[src/rtl/rgb_fade_ctrl.sv]
// RGB fade controller: accepts a target colour, then walks each duty channel
// one LSB per divided step toward it, with abort and a one-cycle done pulse.
module rgb_fade_ctrl #(
   parameter int WIDTH     = 8,
   parameter int DIV_WIDTH = 8
) (
   input  logic                 clk,
   input  logic                 reset,
   input  logic                 tgt_valid,
   output logic                 tgt_ready,
   input  logic [WIDTH-1:0]     tgt_r,
   input  logic [WIDTH-1:0]     tgt_g,
   input  logic [WIDTH-1:0]     tgt_b,
   input  logic [DIV_WIDTH-1:0] step_div,
   input  logic                 abort,
   output logic [WIDTH-1:0]     duty_r,
   output logic [WIDTH-1:0]     duty_g,
   output logic [WIDTH-1:0]     duty_b,
   output logic                 busy,
   output logic                 done
);

   typedef enum logic [1:0] {IDLE, FADE, DONE} state_t;

   state_t               state_q, state_d;
   logic [WIDTH-1:0]     duty_r_q, duty_r_d, duty_g_q, duty_g_d, duty_b_q, duty_b_d;
   logic [WIDTH-1:0]     tgt_r_q, tgt_r_d, tgt_g_q, tgt_g_d, tgt_b_q, tgt_b_d;
   logic [DIV_WIDTH-1:0] div_q, div_d, pre_q, pre_d;
   logic [WIDTH-1:0]     nxt_r, nxt_g, nxt_b;
   logic                 step;

   // Moving strictly toward the target can never wrap past either rail.
   function automatic logic [WIDTH-1:0] step_toward(input logic [WIDTH-1:0] cur,
                                                   input logic [WIDTH-1:0] tgt);
      if (cur < tgt)      return cur + WIDTH'(1);
      else if (cur > tgt) return cur - WIDTH'(1);
      else                return cur;
   endfunction

   assign nxt_r = step_toward(duty_r_q, tgt_r_q);
   assign nxt_g = step_toward(duty_g_q, tgt_g_q);
   assign nxt_b = step_toward(duty_b_q, tgt_b_q);
   assign step  = (pre_q == div_q - DIV_WIDTH'(1));

   always_comb begin
      state_d  = state_q;
      duty_r_d = duty_r_q;
      duty_g_d = duty_g_q;
      duty_b_d = duty_b_q;
      tgt_r_d  = tgt_r_q;
      tgt_g_d  = tgt_g_q;
      tgt_b_d  = tgt_b_q;
      div_d    = div_q;
      pre_d    = pre_q;
      case (state_q)
         IDLE: begin
            if (tgt_valid) begin
               tgt_r_d = tgt_r;
               tgt_g_d = tgt_g;
               tgt_b_d = tgt_b;
               div_d   = (step_div == '0) ? DIV_WIDTH'(1) : step_div;
               pre_d   = '0;
               if (tgt_r == duty_r_q && tgt_g == duty_g_q && tgt_b == duty_b_q)
                  state_d = DONE;
               else
                  state_d = FADE;
            end
         end
         FADE: begin
            // Abort wins over a coinciding step so the duties freeze as seen.
            if (abort) begin
               state_d = IDLE;
            end else if (step) begin
               pre_d    = '0;
               duty_r_d = nxt_r;
               duty_g_d = nxt_g;
               duty_b_d = nxt_b;
               if (nxt_r == tgt_r_q && nxt_g == tgt_g_q && nxt_b == tgt_b_q)
                  state_d = DONE;
            end else begin
               pre_d = pre_q + DIV_WIDTH'(1);
            end
         end
         DONE:    state_d = IDLE;
         default: state_d = IDLE;
      endcase
   end

   always_ff @(posedge clk or posedge reset) begin
      if (reset) begin
         state_q  <= IDLE;
         duty_r_q <= '0;
         duty_g_q <= '0;
         duty_b_q <= '0;
         tgt_r_q  <= '0;
         tgt_g_q  <= '0;
         tgt_b_q  <= '0;
         div_q    <= '0;
         pre_q    <= '0;
      end else begin
         state_q  <= state_d;
         duty_r_q <= duty_r_d;
         duty_g_q <= duty_g_d;
         duty_b_q <= duty_b_d;
         tgt_r_q  <= tgt_r_d;
         tgt_g_q  <= tgt_g_d;
         tgt_b_q  <= tgt_b_d;
         div_q    <= div_d;
         pre_q    <= pre_d;
      end
   end

   // Status decodes straight from state so reset reaches them without a clock.
   assign tgt_ready = (state_q == IDLE);
   assign busy      = (state_q == FADE);
   assign done      = (state_q == DONE);
   assign duty_r    = duty_r_q;
   assign duty_g    = duty_g_q;
   assign duty_b    = duty_b_q;

endmodule
[config.mk]
export PLATFORM = ihp-sg13g2
export DESIGN_NAME = rgb_fade_ctrl
export DESIGN_NICKNAME = d
export VERILOG_FILES = /design/src/rtl/rgb_fade_ctrl.sv
export SDC_FILE = /design/constraint.sdc
export NUM_CORES = 1
export LEC_CHECK = 0
export CORE_MARGIN = 30
export CORE_UTILIZATION = 30
export CTS_CLUSTER_SIZE = 4
export DETAILED_ROUTE_END_ITERATION = 12
export DONT_BUFFER_PORTS = 1
export GPL_TIMING_DRIVEN = 0
export PLACE_DENSITY_LB_ADDON = 0.05
export SLEW_MARGIN = 10
export SYNTH_ARGS = -nofsm -noshare
export SYNTH_HDL_FRONTEND = slang
export SYNTH_SLANG_ARGS = --single-unit
[constraint.sdc]
create_clock -name clk -period 3.7 [get_ports clk]
set_input_delay 0.555 -clock clk [delete_from_list [all_inputs] [get_ports clk]]
set_output_delay 0.555 -clock clk [all_outputs]
set_load 0.01 [all_outputs]
==> results of run 1 <==
## per-layer routing
metal / vias up / track usage
Metal1: 2180 / -
Metal3: 34 / 0.08953
Metal4: 0 / 0
Metal2: 2001 / 0.1385
Metal5: - / 0
## cell families (layout without fill, tap and decap cells)
| group | after synthesis | after routing | share of synthesized area |
|---|---|---|---|
| XOR/XNOR | 91 | 91 | 0.1472 |
| flip-flops | 66 | 66 | 0.3603 |
| multiplexers | 39 | 39 | 0.07906 |
| AND/OR/NAND/NOR | 249 | 249 | 0.2604 |
| buffers and inverters | 59 | 118 | 0.05884 |
| AO/OA/AOI/OAI | 86 | 86 | 0.09419 |
## placed cells by master (no fill, tap or decap), drive strengths merged, types with 11 or more instances in the layout
cell type   n
and2       14
nand4      13
nand2b     24
or2        11
buf        90
nand2      40
xnor2      37
nor3       20
inv        28
xor2       54
nor4       16
nor2b      26
nor2       41
nand3      22
dfrbpq     66
a21oi      31
o21ai      37
mux2       39
## critical path: stages, from the launching register on
cell      delay (ns)
dfrbpq_1        0.23
buf_8           0.10
buf_1           0.17
xor2_1          0.26
or2_1           0.14
o21ai_1         0.09
a221oi_1        0.25
buf_2           0.16
buf_1           0.22
mux2_1          0.18
o21ai_1         0.05
nor3_1          0.15
and4_1          0.18
nand4_1         0.23
a21o_1          0.18
## stage by stage
stage          setup WS [ns]  hold slack [ns]
2_1_floorplan          1.783           0.3029
3_3_place_gp           1.152           0.3230
3_5_place_dp          0.9629           0.3202
4_1_cts               0.9347           0.3315
5_1_grt               0.8031           0.3171
6_report              0.9964           0.3294
## flip-flops by register name, summed over array words and instances (netlist names)
register and cells:
div_q 8, duty_r 8, state_q 2, tgt_r_q 8, tgt_g_q 8, duty_g 8, duty_b 8, pre_q 8
tgt_b_q 8
## power groups by stage
stage                     sequential, µW  clock [µW]  combinational, µW
after floorplan                     1150           0                351
after global placement              1180           0                438
after detailed placement            1180           0                449
after CTS                           1170         968                454
after global routing                1180        1000                497
final                               1170         945                450
## area by class of cell
type,instances,area [µm²],area share
inverter,14,76.20,0.007618
buffer,45,451.8,0.04517
timing repair buffer,28,203.2,0.02032
clock inverter,14,76.20,0.007618
multi-input combinational,465,5213,0.5211
sequential,66,3233,0.3232
clock buffer,17,749.3,0.07491
## cell usage after synthesis, drive strengths merged (3+ instances only)
cell type  count
nor2b         26
dfrbpq        66
nor3          20
nand2b        24
and3           7
a221oi         7
or4            3
inv           14
buf           45
a22oi          7
a21oi         31
mux2          39
xnor2         37
nor4          16
nand2         40
or3            6
and2          14
or2           11
nor2          41
nand3         22
o21ai         37
a21o           4
xor2          54
nand3b         4
nand4         13
## path summary, 6_finish.rpt
path,slack [ns],end,cells past startpoint,start
max,1.0,state_q[0]$_DFFE_PP0P_,14,duty_g[3]$_DFFE_PP0P_
min,0.33,div_q[7]$_DFFE_PP0P_,1,div_q[7]$_DFFE_PP0P_
max reg2reg,1.0,state_q[0]$_DFFE_PP0P_,14,duty_g[3]$_DFFE_PP0P_
min reg2reg,0.33,div_q[7]$_DFFE_PP0P_,1,div_q[7]$_DFFE_PP0P_
max in group asynchronous,2.54,tgt_g_q[7]$_DFFE_PP0P_,4,reset
min in group asynchronous,0.83,tgt_b_q[7]$_DFFE_PP0P_,3,reset
==> impl_metrics.toml, run 1 <==
[floorplan]
core_mm2 = 0.02931
row_count = 45
n_tap_cell = 0
initial_core_util = 0.3062
die_area_mm2 = 0.05427
die_x_um = 233.0
die_h_um = 233.0
io_pins = 63

[clock_tree]
cts_hold_buf = 0
cts_tree = "done"
postCtsResizedCells = 0
clk_latency_ns = 0.31
cts_max_path_buffers = 2
cts_root_buf = "buf_8"
ctsHtreeMaxLevel = 4
numCtsBuffers = 17
path_clk_slew_ns = 0.03
cts_setup_buffers = 0
cts_num_sinks = 66

[sta]
setup_violations = 0
fin_crit_sh = 0.7307
slew_viol_final = 0
rsz0062_at_grt = "false"
clock.fmax_ghz = 0.3699
drv_fanout = 1
hold_violations = 0
finalCriticalPeriod_ns = 2.704
final.setup.tns_ns = 0
tightest_slew_ns = 0.4224
relSlewSlack = 0.8316
fin_skew_ns = 0.01087

[placed_design]
place_area_mm2 = 0.009177
dp_hpwl_mm = 18.41
dp.cells = 618
place.port_buffers = 0
place_congestion = 0.4861

[routing]
ant_nets = 0
wl_metal3_mm = 10.07
viasPerCell = 6.495
wl_metal4_um = 144
drc_errors = 0
drt_iter0_drc = 178
metal2Wirelength_mm = 12.54
firstDrtPassIters = 4
vias = 4215
routedWlPerCell_um = 35.07
highest_layer = "Metal4"
drt_wl_total_mm = 22.76

[run]
max_cap_violations = 0

[power_and_ir_drop]
combPwrFrac = 0.176
p_sw_uw = 602.7
p_seq_frac = 0.455
worst_ir_drop_vdd_mv = 4.385
p_leak_uw = 1.249
p_int_uw = 1957
clkPwrFrac = 0.369
swShare = 0.2353
power.total_uw = 2561
p_per_area_mw_per_mm2 = 256.0

[finish]
n_fill_cell = 1971
antennaDiodeCount = 0
post-route-util = 0.3413
final_layout_size_suffix_gt1_frac = 0.07088
syn_to_final_growth_pct = 11.46
layoutNonFillerInstCount = 649
nets = 673
design_area_mm2 = 0.01000

[synth]
syn_avg_cell_area_um2 = 15.21
syn_area_mm2 = 0.008974
yosys_warnings = 1
yosysSeqAreaShare = 0.3603
synth_cell_types = 38
synthesis.nets = 626
synth.top_cell.area_share = 0.3603
synth_ff_type = "dfrbpq_1"
synth.top_cells.by_area = "dfrbpq_1 (36%), xor2_1 (8.7%), mux2_1 (7.7%), xnor2_1 (6.0%), o21ai_1 (3.7%)"
postSynthCellCount = 590
synth-seq-cells = 66
synth.largest_area_cell = "dfrbpq_1"

[setup_path]
crit_type = "flip-flop to flip-flop"
cp-end-kind = "flip-flop"
cp.required_ns = 3.89
cp_max_fo = 8
start_kind = "flip-flop"
cp.arrival_ns = 2.89

[global_route]
grt_overflow_total = 0
grt_start_max_net_pins = 17
grt_pass1_wl_mm = 32.93
grt_pass1_vias = 4419
antenna_found_initial = 0
grt_use_total = 0.05572

[min_path]
hold_class = "flip-flop to flip-flop"

[status]
violations = "max-fanout violations"
status = "finished, violations left"
Note: power is estimated with default switching activity, not from simulation.
==> run 2: changes to the inputs <==
clock period = 2.25 ns   (was 3.7 ns; I/O delays follow)
==> run 2 against run 1 <==
Effect of this change: the run still ends with max-fanout violations unresolved; core utilization up 1.6 points; critical path type unchanged; setup slack worse by 0.92 ns; non-clock buffer count up 31; sequential share of layout area down 1.3 points; global-route usage about the same; routed wire length up 1.2%; maximum frequency up 24%.
==> impl_metrics.toml, run 2 (synthesized netlist as in run 1, its figures left out) <==
[placed_design]
place_ws_ns = -0.4871
place.port_buffers = 0
dp.cells = 618
dp_hpwl_mm = 18.41
place_congestion = 0.4861

[setup_path]
crit_type = "flip-flop to flip-flop"
start_kind = "flip-flop"
cp.arrival_ns = 2.37
cp-end-kind = "flip-flop"
cp_max_fo = 8
cp.required_ns = 2.44

[power_and_ir_drop]
clkPwrFrac = 0.366
p_per_area_mw_per_mm2 = 406.1
p_leak_uw = 1.230
p_int_uw = 3242
swShare = 0.2365
worst_ir_drop_vdd_mv = 7.513
combPwrFrac = 0.182
p_seq_frac = 0.452
p_sw_uw = 1005

[min_path]
hold_class = "input pin to flip-flop"

[floorplan]
n_tap_cell = 0
core_mm2 = 0.02931
initial_core_util = 0.3062
row_count = 45
die_area_mm2 = 0.05427
die_h_um = 233.0
io_pins = 63
die_x_um = 233.0

[global_route]
grt_use_total = 0.05609
grt_pass1_vias = 4464
antenna_found_initial = 0
grt_overflow_total = 0
grt_start_max_net_pins = 17
grt_pass1_wl_mm = 33.16

[clock_tree]
cts_tree = "done"
cts_hold_buf = 0
ctsHtreeMaxLevel = 4
cts_root_buf = "buf_8"
cts_max_path_buffers = 2
numCtsBuffers = 17
clk_latency_ns = 0.31
cts_num_sinks = 66
path_clk_slew_ns = 0.03

[status]
status = "finished, violations left"
violations = "max-fanout violations"

[sta]
hold_violations = 0
clock.fmax_ghz = 0.4597
final.setup.tns_ns = 0
drv_fanout = 1
finalCriticalPeriod_ns = 2.175
rsz0062_at_grt = "true"
relSlewSlack = 0.8480
tightest_slew_ns = 0.3812
fin_skew_ns = 0.009716
fin_crit_sh = 0.9668
setup_violations = 0
fin_ws_ns = 0.07459
slew_viol_final = 0

[routing]
metal2Wirelength_mm = 12.59
wl_metal4_um = 277
drc_errors = 0
ant_nets = 0
routedWlPerCell_um = 33.87
vias = 4344
wl_metal3_mm = 10.16
firstDrtPassIters = 4
viasPerCell = 6.388
drt_iter0_drc = 153
drt_wl_total_mm = 23.03

[finish]
layoutNonFillerInstCount = 680
antennaDiodeCount = 0
final_cell_mix = "buf_1 (64), dfrbpq_1 (61), xor2_1 (54)"
post-route-util = 0.3569
nets = 704
final_layout_size_suffix_gt1_frac = 0.1324
syn_to_final_growth_pct = 16.56
layout_commonest_cell = "buf_1"

[run]
max_cap_violations = 0
-- run 2: final timing paths --
kind,startpoint,endpoint,slack (ns),cells past startpoint
min in group asynchronous,reset,tgt_b_q[7]$_DFFE_PP0P_,0.60,3
setup reg to reg,duty_r[4]$_DFFE_PP0P_,state_q[0]$_DFFE_PP0P_,0.07,14
hold / removal,step_div[0],div_q[0]$_DFFE_PP0P_,0.15,2
setup / recovery,duty_r[4]$_DFFE_PP0P_,state_q[0]$_DFFE_PP0P_,0.07,14
hold reg to reg,div_q[7]$_DFFE_PP0P_,div_q[7]$_DFFE_PP0P_,0.33,1
max in group asynchronous,reset,tgt_g_q[7]$_DFFE_PP0P_,1.32,4
-- run 2: metal layers --
| layer | part of all wire | vias to the layer above | GRT usage |
|---|---|---|---|
| Metal2 | 0.55 | 2049 | 0.1397 |
| Metal4 | 0.012 | 3 | 0 |
| Metal3 | 0.44 | 52 | 0.08984 |
| Metal1 | - | 2240 | - |
| Metal5 | 0.00013 | - | 0 |
-- run 2: power groups by stage --
stage	clock network [µW]	registers, µW	logic (µW)
2_1_floorplan	0	1890	578
4_1_cts	1590	1920	761
5_1_grt	1650	1940	853
3_5_place_dp	0	1930	739
3_3_place_gp	0	1940	720
6_report	1550	1920	773
-- run 2: stage by stage --
stage                     total power, µW  instance area (µm²)  hold WS, ns
after global routing                 4441                10460       0.1011
final                                4248                10460       0.1525
after detailed placement             2674                 9177       0.3202
after global placement               2658                 8974       0.3230
after CTS                            4274                10170       0.1175
after floorplan                      2472                 8974       0.3029
-- run 2: timing repair --
item,CTS,global route
pin swaps,9,26
setup endpoints to repair,24,14
gates resized for setup,19,36
setup buffers,11,21
-- run 2: cell type report --
cell class | instances | area (µm²)
clock buffer | 17 | 749.3
buffer | 44 | 491.7
sequential | 66 | 3242
multi-input combinational | 465 | 5300
fill | 1933 | 18850
timing repair buffer | 60 | 524.4
clock inverter | 14 | 76.20
inverter | 14 | 76.20
-- run 2: critical path, stage by stage (launching register included) --
cell and delay, ns:
dfrbpq_1 0.22, buf_4 0.12, buf_2 0.12, xnor2_1 0.17, nand4_1 0.13, buf_4 0.12
or3_1 0.13, nand4_1 0.08, nand3_1 0.18, mux2_2 0.19, xor2_1 0.12, nor4_2 0.11
nand4_1 0.14, buf_2 0.12, a21o_1 0.12
==> run 3: changes to the inputs <==
PLACE_DENSITY_LB_ADDON = default   (was 0.05)
==> run 3 against run 2 <==
Effect of this change: the flow still finishes with violations (max-fanout violations); sequential power about the same; total power shrank 0.79%; via count fell by 2.0%; critical path depth increased by 1; register-to-register slack better by 0.03 ns; sequential cell count is the same; combinational power fell by 1%; highest routed layer is now Metal4.
==> impl_metrics.toml, run 3 (synthesized netlist as in run 1, its figures left out) <==
[status]
status = "finished, violations left"
violations = "max-fanout violations"

[global_route]
antenna_found_initial = 0
grt_pass1_wl_mm = 30.22
grt_pass1_vias = 4222
grt_start_max_net_pins = 17
grt_overflow_total = 0
grt_use_total = 0.05005

[setup_path]
crit_slowest_cell = "dfrbpq_2"
cp.arrival_ns = 2.33
crit_type = "flip-flop to flip-flop"
cpPeakStageDelay_ns = 0.23
cp-end-kind = "flip-flop"
ff2ff_path_depth = 15
critPathMostFrequentCell = "buf_2"
cp_top_family = "simple AND/OR/NAND/NOR gates"
ff2ff_setup_slack_ns = 0.10
cp.required_ns = 2.43
path_cells = "buf_1 > buf_4 > nor2b_2 > nor3_1 > nor4_1 > a221oi_1 > buf_2 > or3_1 > buf_2 > nor3_1 > o21ai_1 > nor4_2 > nand4_1 > buf_2 > a21o_1"
cp_num_buf_inv = 5
cp.depth = 15
cp_max_fo = 8
start_kind = "flip-flop"

[routing]
viasPerCell = 6.310
vias = 4259
metal2Wirelength_mm = 11.21
drt_wl_total_mm = 20.67
wl_metal4_um = 465
firstDrtPassIters = 4
drc_errors = 0
highest_layer = "Metal4"
routedWlPerCell_um = 30.62
wl_metal3_mm = 8.990
ant_nets = 0
drt_iter0_drc = 235

[finish]
final_cell_mix = "buf_1 (62), dfrbpq_1 (62), xor2_1 (54)"
nets = 699
syn_to_final_growth_pct = 15.06
antennaDiodeCount = 0
final_layout_size_suffix_gt1_frac = 0.1170
n_fill_cell = 1901
post-route-util = 0.3523

[placed_design]
place_ws_ns = -0.3306
dp_hpwl_mm = 16.61
place.port_buffers = 0
place_congestion = 0.4892

[power_and_ir_drop]
p_int_uw = 3241
clkPwrFrac = 0.363
worst_ir_drop_vdd_mv = 7.539
combPwrFrac = 0.181
swShare = 0.2307
p_leak_uw = 1.241
p_sw_uw = 972.3
p_per_area_mw_per_mm2 = 408.2
p_seq_frac = 0.455

[clock_tree]
clk_latency_ns = 0.30
cts_num_sinks = 66
ctsHtreeMaxLevel = 4
cts_max_path_buffers = 2
path_clk_slew_ns = 0.03
numCtsBuffers = 17
cts_root_buf = "buf_8"
cts_tree = "done"

[sta]
relSlewSlack = 0.8687
fin_crit_sh = 0.9534
rsz0062_at_grt = "true"
finalCriticalPeriod_ns = 2.145
final.setup.tns_ns = 0
setup_violations = 0
fin_skew_ns = 0.007935
drv_fanout = 1
hold_violations = 0
clock.fmax_ghz = 0.4662
fin_ws_ns = 0.1049
tightest_slew_ns = 0.3293
slew_viol_final = 0

[floorplan]
n_tap_cell = 0
die_x_um = 233.0
die_h_um = 233.0
die_area_mm2 = 0.05427
io_pins = 63
row_count = 45
initial_core_util = 0.3062
core_mm2 = 0.02931

[min_path]
hold_class = "input pin to flip-flop"
min_path_cells = 1

[run]
max_cap_violations = 0
run 3: path summary, 6_finish.rpt:
| path | end | startpoint |
|---|---|---|
| min in group asynchronous | duty_r[5]$_DFFE_PP0P_ | reset |
| max in group asynchronous | duty_b[7]$_DFFE_PP0P_ | reset |
| worst min-delay path | tgt_g_q[0]$_DFFE_PP0P_ | tgt_g[0] |
| worst max register to register | state_q[0]$_DFFE_PP0P_ | duty_g[4]$_DFFE_PP0P_ |
| worst min register to register | div_q[7]$_DFFE_PP0P_ | div_q[7]$_DFFE_PP0P_ |
| worst max-delay path | state_q[0]$_DFFE_PP0P_ | duty_g[4]$_DFFE_PP0P_ |
run 3: worst reg2reg max path: cells and delay by family (launching register included):
family / cells / stage delay (ns)
AO/OA/AOI/OAI: 3 / 0.33
flip-flops: 1 / 0.23
AND/OR/NAND/NOR: 7 / 0.86
buffers and inverters: 5 / 0.60
run 3: per-layer routing:
metal   up-vias  track usage
Metal1     2225            -
Metal2     1961       0.1273
Metal3       73      0.07811
Metal4        0            0
Metal5        -            0
run 3: power by group through the flow:
stage	Combinational, µW	Sequential (µW)	Clock [µW]
5_1_grt	836	1940	1610
3_5_place_dp	719	1930	0
6_report	764	1920	1530
3_3_place_gp	696	1930	0
2_1_floorplan	578	1890	0
4_1_cts	732	1920	1560
run 3: area by class of cell:
class                           count  area [µm²]  area share
Buffer                             45       473.6     0.04586
Clock buffer                       17       749.3     0.07257
Clock inverter                     14       76.20    0.007380
Inverter                           14       76.20    0.007380
Multi-Input combinational cell    465        5264      0.5097
Sequential cell                    66        3241      0.3138
Timing Repair Buffer               54       446.3     0.04323
run 3: timing repair:
item / CTS / global route
setup endpoints to repair: 12 / 15
pin swaps: 8 / 16
hold buffers: 0 / 0
setup buffers: 7 / 19
gates resized for setup: 8 / 30
run 3: stage by stage:
stage	power (µW)	instances	area, µm²	hold slack [ns]
3_5_place_dp	2650	618	9177	0.3259
5_1_grt	4380	675	10330	0.1137
2_1_floorplan	2472	590	8974	0.3029
6_report	4215	675	10330	0.1652
3_3_place_gp	2629	590	8974	0.3200
4_1_cts	4208	656	10070	0.1398
